[src/rtl/orb_pkg.sv]
// Shared ORB pipeline constants and the descriptor streamer's read-FSM state type.
// The record layout is one header word followed by the descriptor in 32-bit slices.
package orb_pkg;

  localparam int DESC_BITS     = 256;
  localparam int COORD_W       = 11;
  localparam int WORD_W        = 32;
  localparam int WORDS_PER_REC = 9;
  localparam int IDX_W         = $clog2(WORDS_PER_REC);

  localparam logic [IDX_W-1:0] LAST_IDX = IDX_W'(WORDS_PER_REC - 1);

  typedef enum logic [1:0] {
    RD_IDLE = 2'd0,
    RD_HDR  = 2'd1,
    RD_BODY = 2'd2
  } rd_state_t;

endpackage

[src/rtl/desc_fifo.sv]
// Flop-array FIFO of whole descriptor records; only pointers and count are reset.
// The caller guarantees pop only when non-empty and push only when a slot is free.
module desc_fifo #(
  parameter int WIDTH = 278,
  parameter int DEPTH = 4
) (
  input  logic                       clk,
  input  logic                       rst_n,
  input  logic                       push,
  input  logic [WIDTH-1:0]           push_data,
  input  logic                       pop,
  output logic [WIDTH-1:0]           head_data,
  output logic [$clog2(DEPTH):0]     count,
  output logic                       full
);

  localparam int PTR_W = $clog2(DEPTH);
  localparam int CNT_W = PTR_W + 1;

  logic [WIDTH-1:0] mem [DEPTH];
  logic [PTR_W-1:0] wr_ptr;
  logic [PTR_W-1:0] rd_ptr;

  always_ff @(posedge clk or negedge rst_n) begin
    if (!rst_n) begin
      wr_ptr <= '0;
      rd_ptr <= '0;
      count  <= '0;
    end else begin
      if (push) wr_ptr <= wr_ptr + PTR_W'(1);
      if (pop)  rd_ptr <= rd_ptr + PTR_W'(1);
      case ({push, pop})
        2'b10:   count <= count + CNT_W'(1);
        2'b01:   count <= count - CNT_W'(1);
        default: count <= count;
      endcase
    end
  end

  // Storage is deliberately left out of reset; the pointers define what is live.
  always_ff @(posedge clk) begin
    if (push) mem[wr_ptr] <= push_data;
  end

  assign head_data = mem[rd_ptr];
  assign full      = (count == CNT_W'(DEPTH));

endmodule

[src/rtl/descriptor_streamer.sv]
// Buffers {kp_y, kp_x, descriptor} records and streams each one as 9 x 32-bit words.
// Valid/ready: a word transfers on any rising edge where m_valid && m_ready; while
// m_valid && !m_ready the word and its first/last marks hold steady.
module descriptor_streamer
  import orb_pkg::*;
#(
  parameter int DESC_BITS = orb_pkg::DESC_BITS,
  parameter int COORD_W   = orb_pkg::COORD_W,
  parameter int DEPTH     = 4
) (
  input  logic                 clk,
  input  logic                 rst_n,
  input  logic                 desc_done,
  input  logic [DESC_BITS-1:0] desc_in,
  input  logic [COORD_W-1:0]   kp_x,
  input  logic [COORD_W-1:0]   kp_y,
  output logic                 m_valid,
  input  logic                 m_ready,
  output logic [WORD_W-1:0]    m_data,
  output logic                 m_first,
  output logic                 m_last,
  output logic                 full,
  output logic                 overflow,
  input  logic                 clr_ovf,
  output rd_state_t            dbg_state
);

  localparam int ENTRY_W = DESC_BITS + 2 * COORD_W;
  localparam int CNT_W   = $clog2(DEPTH) + 1;
  localparam int NUM_DW  = DESC_BITS / WORD_W;
  localparam int SEL_W   = $clog2(NUM_DW);

  rd_state_t            state;
  rd_state_t            state_next;
  logic [IDX_W-1:0]     word_idx;
  logic [IDX_W-1:0]     word_idx_next;
  logic [ENTRY_W-1:0]   head;
  logic [CNT_W-1:0]     count;
  logic                 hs;
  logic                 pop;
  logic                 push;
  logic                 more_left;
  logic [WORD_W-1:0]    rec_word;
  logic [SEL_W-1:0]     body_sel;
  logic [DESC_BITS-1:0] head_desc;
  logic [2*COORD_W-1:0] head_yx;
  logic [WORD_W-1:0]    desc_words [NUM_DW];

  desc_fifo #(
    .WIDTH (ENTRY_W),
    .DEPTH (DEPTH)
  ) u_fifo (
    .clk       (clk),
    .rst_n     (rst_n),
    .push      (push),
    .push_data ({kp_y, kp_x, desc_in}),
    .pop       (pop),
    .head_data (head),
    .count     (count),
    .full      (full)
  );

  assign hs   = m_valid && m_ready;
  assign pop  = hs && (word_idx == LAST_IDX);
  // A full FIFO still accepts when the head record leaves in the same cycle.
  assign push = desc_done && (!full || pop);
  // Entries left after popping the head: more than one now, or one arriving.
  assign more_left = (count > CNT_W'(1)) || push;

  always_comb begin
    state_next    = state;
    word_idx_next = word_idx;
    case (state)
      RD_IDLE: begin
        word_idx_next = '0;
        if (push) state_next = RD_HDR;
      end
      RD_HDR: begin
        if (hs) begin
          state_next    = RD_BODY;
          word_idx_next = IDX_W'(1);
        end
      end
      RD_BODY: begin
        if (hs) begin
          if (word_idx == LAST_IDX) begin
            word_idx_next = '0;
            state_next    = more_left ? RD_HDR : RD_IDLE;
          end else begin
            word_idx_next = word_idx + IDX_W'(1);
          end
        end
      end
      default: begin
        state_next    = RD_IDLE;
        word_idx_next = '0;
      end
    endcase
  end

  always_ff @(posedge clk or negedge rst_n) begin
    if (!rst_n) begin
      state    <= RD_IDLE;
      word_idx <= '0;
    end else begin
      state    <= state_next;
      word_idx <= word_idx_next;
    end
  end

  // Clear loses to a drop in the same cycle so no dropped descriptor goes unnoticed.
  always_ff @(posedge clk or negedge rst_n) begin
    if (!rst_n) begin
      overflow <= 1'b0;
    end else if (desc_done && !push) begin
      overflow <= 1'b1;
    end else if (clr_ovf) begin
      overflow <= 1'b0;
    end
  end

  assign head_desc = head[DESC_BITS-1:0];
  assign head_yx   = head[ENTRY_W-1 -: 2*COORD_W];
  assign body_sel  = SEL_W'(word_idx - IDX_W'(1));

  for (genvar g = 0; g < NUM_DW; g++) begin : g_words
    assign desc_words[g] = head_desc[g*WORD_W +: WORD_W];
  end

  always_comb begin
    rec_word = '0;
    if (word_idx == '0) begin
      rec_word[2*COORD_W-1:0] = head_yx;
    end else begin
      rec_word = desc_words[body_sel];
    end
  end

  // Gating with m_valid keeps unreset storage off the bus when empty.
  assign m_valid   = (state != RD_IDLE);
  assign m_data    = m_valid ? rec_word : '0;
  assign m_first   = m_valid && (word_idx == '0);
  assign m_last    = m_valid && (word_idx == LAST_IDX);
  assign dbg_state = state;

endmodule
[config.mk]
export PLATFORM = asap7
export DESIGN_NAME = descriptor_streamer
export DESIGN_NICKNAME = d
export VERILOG_FILES = /design/src/rtl/orb_pkg.sv /design/src/rtl/desc_fifo.sv /design/src/rtl/descriptor_streamer.sv
export SDC_FILE = /design/constraint.sdc
export NUM_CORES = 1
export LEC_CHECK = 0
export BUFFER_PORTS_ARGS = -buffer_cell BUFx4_ASAP7_75t_R
export CAP_MARGIN = 20
export CORE_MARGIN = 1
export CORE_UTILIZATION = 63
export CORNER = TC
export CTS_BUF_LIST = BUFx2_ASAP7_75t_R BUFx4_ASAP7_75t_R BUFx8_ASAP7_75t_R
export DETAILED_ROUTE_END_ITERATION = 10
export GPL_ROUTABILITY_DRIVEN = 1
export PLACE_DENSITY = 0.84
export SLEW_MARGIN = 25
export SYNTH_ARGS = -nofsm -noshare
export SYNTH_HDL_FRONTEND = slang
export SYNTH_HIERARCHICAL = 1
export SYNTH_MINIMUM_KEEP_SIZE = 0
export SYNTH_SLANG_ARGS = --single-unit
[constraint.sdc]
# times in ps, capacitances in fF
create_clock -name clk -period 475 [get_ports clk]
set_input_delay 47.5 -clock clk [delete_from_list [all_inputs] [get_ports clk]]
set_output_delay 47.5 -clock clk [all_outputs]
set_load 2 [all_outputs]
Yosys cells after proc, flatten, opt, wreduce, memory -nomap -nowiden --
Memories as Yosys holds them, arrays and structs flattened. Cells that the tools add are included.
Word-level totals: input bits 283, memories 1, memory bits (writable) 1112, register bits 14, output and inout port bits 39, word-level logic and storage cells 64
Memories:
- u_fifo.mem | words 4, bits a word 278, rd ports 1, clocked after memory_dff 0, write ports 1, line desc_fifo.sv:20 | logic [WIDTH-1:0] mem [DEPTH];
Cells by class: $lt $le $gt $ge 2, eq/ne operators 10, reductions and logical operators 17, mux-type cells 21, $add $sub $neg 6, bitwise operators 1
Operators by type and width (number):
- $bmux W32 S3 | 1
- $mux W32 | 3
- $mux W22 | 1
- $mux W4 | 3
- $mux W10 | 1
- $mux W2 | 4
- $ne A2 B2 Y1 const B | 4
- $pmux W4 S2 | 1
- $logic_and A1 B1 Y1 | 6
- $pmux W2 S3 | 1
- $pmux W3 S2 | 1
- $reduce_bool A2 Y1 | 3
- $sub A3 B1 Y3 const B | 2
- $mux W1 | 5
- $add A2 B1 Y2 const B | 2
- $add A4 B1 Y4 const B | 1
- $eq A2 B1 Y1 const B | 2
- $eq A2 B2 Y1 const B | 2
- $eq A4 B4 Y1 const B | 1
- $ge A4 B4 Y1 const B | 1
- $logic_not A4 Y1 | 1
- $not A3 Y4 | 1
- $reduce_and A4 Y1 | 1
- $add A3 B1 Y3 const B | 1
- other kinds (6) | 8

Longest topological paths before layout --
word-level depth 10, depth in mapped cells 11, depth with buffers taken out 9

Cells and area by module --
The synthesis kept the hierarchy.
By module, submodules not included:
- desc_fifo | times used 1, sequential area each 326.913 µm², cells each 5473, area each 736.961 µm²
- descriptor_streamer | times used 1, sequential area each 2.654 µm², cells each 399, area each 42.020 µm²

Least setup slack after synthesis --
No wires, ideal clock.
kind reg-to-output, start register u_fifo.rd_ptr[0], end output port m_data[10], cell stages (with the launch flop) 12, required time 427.5 ps, buffers on the path 4, arrival time 358.0 ps, slack 69.5 ps, cells stage by stage DFFASRHQNx1 -> BUFx6f -> BUFx6f -> BUFx4f -> BUFx3 -> OA211x2 -> AO21x1 -> OR2x2 -> OA211x2 -> AO21x1 -> OR4x1 -> OA211x2
On the way: longest elaborated chain between the ends 6
RTL lines:
- from (decl) | line desc_fifo.sv:22 | logic [PTR_W-1:0] rd_ptr;
- from (signal assigned) | line desc_fifo.sv:31 | if (pop) rd_ptr <= rd_ptr + PTR_W'(1);
- $mem_v2 Z4 W278
- via head[138] | line descriptor_streamer.sv:37 | logic [ENTRY_W-1:0] head;
- $bmux W32 S3 | line descriptor_streamer.sv:135 | rec_word = desc_words[body_sel];
- $mux W32 (implied by the code) (2 in series) | line descriptor_streamer.sv:135
- $mux W22 | line descriptor_streamer.sv:132 | if (word_idx == '0) begin
- $mux W32 | line descriptor_streamer.sv:141 | assign m_data = m_valid ? rec_word : '0;
- to (decl) | line descriptor_streamer.sv:19 | output logic [WORD_W-1:0] m_data,
The timed path passes the listed nets, and every way through them passes these cells. The select of a mux whose other input is x is not followed.

Final worst setup path --
start register u_fifo.rd_ptr[1], end output port m_data[13]
Same word-level chain as after synthesis.

==> out/results.txt <==
I/O Buffers: 321
Setup slack after layout: -89.1 ps
Lkg Pwr: 789 nW
Die area: 1380 um2
Post-Syn Area: 779 um2
Synth cell types: 32
Post-Syn Area per Cell: 0.133 um2
Tmin final: 564 ps
DRC errors left: 0
RD Place Congestion: 0.594
Die height: 37.2 um
M3 Track Usage GR: 0.308
CTS clk-pin slew, worst paths: 16 ps
Dpl ws: -0.863 ps
M4 usage: 0.0478
Switching Fraction: 0.339
#FFs+latches synth: 1126
Worst-case reg-to-reg path depth: 9
R2r setup slk: 14 ps
Drt wl/cell: 2.65 um
Startpoint types: register
Cell internal pwr: 0.0115 W
Setup Skew: 7.86 ps
Sequential cell area: 330 um2
Max Cap Viol: 0
Yosys top cell area share: 0.416
Status: finished, violations left
TritonCTS clock tree: done
Sequential cell area fraction in the yosys report: 0.423
Core region area: 1220 um2
Share of total power in the clock network: 0.131
RR Startpoint: word_idx[0]$_DFFE_PN0P_
Max VDD drop: 7.02 mV
Area after DPL: 786 um2
Antenna Violating Nets Remaining: 0
Worst Path Required: 428 ps
Synthesis Warnings: 33
First-pass GRT wire length: 28300 um
Ratio of cells with drive above 1 in the final layout: 0.393
Worst hold path endpoint: u_fifo/mem[2][133]$_DFFE_PP_
HPWL Detailed: 12000 um
H-tree Lvls: 4
Critical Path End Type: primary output
Fin area: 887 um2
Minimum hold slack: 10.4 ps
Net Sw Power: 0.00592 W
First drt pass iteration count: 8
Post-Synthesis Cells: 5872
Total number of vias: 56681
Slew headroom: 0.330
HP Class: in -> reg
Largest area contributor in the netlist: DFFHQNx1
Comb power frac: 0.489
Hold Crit Start: desc_in[133]
Multi-input combinational cell area: 377 um2
Power density over the cells: 19700 nW/um2
All-layer global routing usage: 0.160
Die Wd: 37.2 um
Io pins: 322
Fillers: 5487
Crit path DAT: 517 ps
Register share of total power: 0.380
Total grt overflow: 0
Skew-Pair Late Insertion Delay: 107 ps
Initial Utilization: 0.637
Violated checks: setup timing
F_max: 1.77 GHz
Kind of critical path: reg -> out
Post-route clock period utilization: 1.19
Vias in the first global route: 50206
Root buffer cell: BUFx8
Final WL: 19200 um
Slew at the pin with the worst max-slew slack: 215 ps
Setup violators final: 32
Synth top area cells: DFFHQNx1 (42%), NOR2x1 (13%), AO21x1 (11%)
Max clock buf depth: 3
Number of diodes: 0
Largest net degree at the start of global routing: 129
Final Hold Viols: 0
CP Max Fanout: 109
M2 usage: 0.392
Crit path launch: u_fifo/rd_ptr[1]$_DFFE_PN0P_
Worst R2R End: u_fifo/mem[3][10]$_DFFE_PP_
Vias/cell: 7.83
Detailed Route Iter0 Violations: 1584
Clock sinks: 1126
Global route hottest layer: M2
Hold Crit Depth: 4
FP Rows: 129
Nets: 7107
RSZ-0062 raised after global routing: yes
CTS Buf Count: 136
Synthesis-to-finish area growth: 13.9%
Slew Viols, Final: 0
==> repair_timing <==
item                                   in CTS  in global routing
endpoints found under the hold margin    1132                  0
setup endpoints to repair                  32                 32
setup buffers                              24                 12
hold buffers                              721                  0
gates cloned                               18                  9
resized for setup                         129                 25
pin swaps                                  39                 24
==> cells in the final DEF, fill, tap and decap left out, types with 22 or more instances in the layout <==
master | synthesis | routed
NOR2x1 | 1115 | 1115
DFFHQNx1 | 1112 | 1112
AO21x1 | 963 | 958
BUFx2 | 153 | 768
AO21x2 | 475 | 480
OA211x2 | 326 | 326
OR2x2 | 302 | 302
BUFx4 | 0 | 300
INVx1 | 291 | 291
NAND2x1 | 282 | 280
OAI21x1 | 280 | 280
BUFx8 | 0 | 170
BUFx3 | 167 | 88
BUFx6f | 28 | 86
AND2x2 | 59 | 59
BUFx12f | 102 | 34
OR3x1 | 28 | 28
AO22x1 | 27 | 25
AO32x1 | 25 | 25
AO221x1 | 22 | 22
OR4x1 | 22 | 22
==> logic make-up (layout without fill, tap and decap cells) <==
kind of cell    count (synthesis)  after routing  share of synthesized area
compound gates               2130           2130                      0.275
simple gates                 1832           1832                      0.206
flops                        1126           1126                      0.423
buf+inv                       773           1804                     0.0935
xor+xnor                        9              9                    0.00187
other cells                     2             14                   0.000112
==> worst max path at each step <==
| stage | to | slack (ps) | cells past startpoint |
|---|---|---|---|
| 2_1_floorplan | m_data[10] | 69 | 11 |
| 3_3_place_gp | m_data[13] | 4 | 11 |
| 3_5_place_dp | m_data[13] | -0.9 | 11 |
| 4_1_cts | m_data[13] | -85 | 12 |
| 5_1_grt | m_data[13] | -101 | 12 |
| 6_report | m_data[13] | -89 | 9 |
==> flip-flops by register name (all words and copies together) (netlist names) <==
| signal | flops |
|---|---|
| u_fifo/mem | 1112 |
| overflow | 1 |
| u_fifo/wr_ptr | 2 |
| word_idx | 4 |
| u_fifo/rd_ptr | 2 |
| u_fifo/count | 3 |
| dbg_state | 2 |
==> worst max-delay path, cell delays in order (launching register included) <==
cell         delay (ps)
DFFASRHQNx1          61
BUFx3                26
INVx6                14
BUFx24               35
OA211x2              63
AO21x1               30
AO32x1               44
OR3x1                40
OA211x2              47
BUFx6f               22
==> power groups by stage <==
stage / sequential (W) / combinational, W / clock [W]
after detailed placement: 0.00669 / 0.00782 / 0
final: 0.00663 / 0.00854 / 0.00229
after global routing: 0.00669 / 0.00882 / 0.00237
after floorplan: 0.00659 / 0.00720 / 0
after CTS: 0.00661 / 0.00833 / 0.00228
after global placement: 0.00668 / 0.00775 / 0
==> per-layer routing <==
layer	vias up	routed length (um)
M5	6	581
M4	477	2540
M6	0	15
M2	30190	7080
M1	21497	-
M7	-	0
M3	4511	8930
==> layout make-up <==
cell class              instances  share of cell area
tie cells                      14            0.000690
clock buffers                 211              0.0362
clock inverters                18             0.00176
well taps                     323              0.0106
flip-flops and latches       1126               0.372
repair inverters                1            0.000131
repair buffers               1278               0.139
inverters                     296              0.0149
multi-input cells            3971               0.425
==> synthesized netlist by cell type <==
cell type	instances
NOR2x1	1115
DFFHQNx1	1112
AO21x1	963
AO21x2	475
OA211x2	326
OR2x2	302
INVx1	291
NAND2x1	282
OAI21x1	280
BUFx3	167
BUFx2	153
BUFx12f	102
AND2x2	59
BUFx6f	28
OR3x1	28
AO22x1	27
BUFx4f	27
AO32x1	25
AO221x1	22
OR4x1	22
AND3x1	18
DFFASRHQNx1	14
OA21x2	11
XNOR2x2	8
AND4x1	4
INVx2	3
INVx3	2
TIEHIx1	2
AND3x2	1
NOR2x2	1
OAI22x1	1
XNOR2x1	1
==> through the flow <==
stage	setup TNS [ps]	instances	power (W)	utilization
after floorplan	0	5884	0.0138	-
after global placement	0	6225	0.0144	0.643
after detailed placement	-0.863	6225	0.0145	0.643
after CTS	-2546	7217	0.0172	0.722
after global routing	-2948	7238	0.0179	0.726
final	-2460	7238	0.0175	0.726
Note: power is estimated with default switching activity, not from simulation.
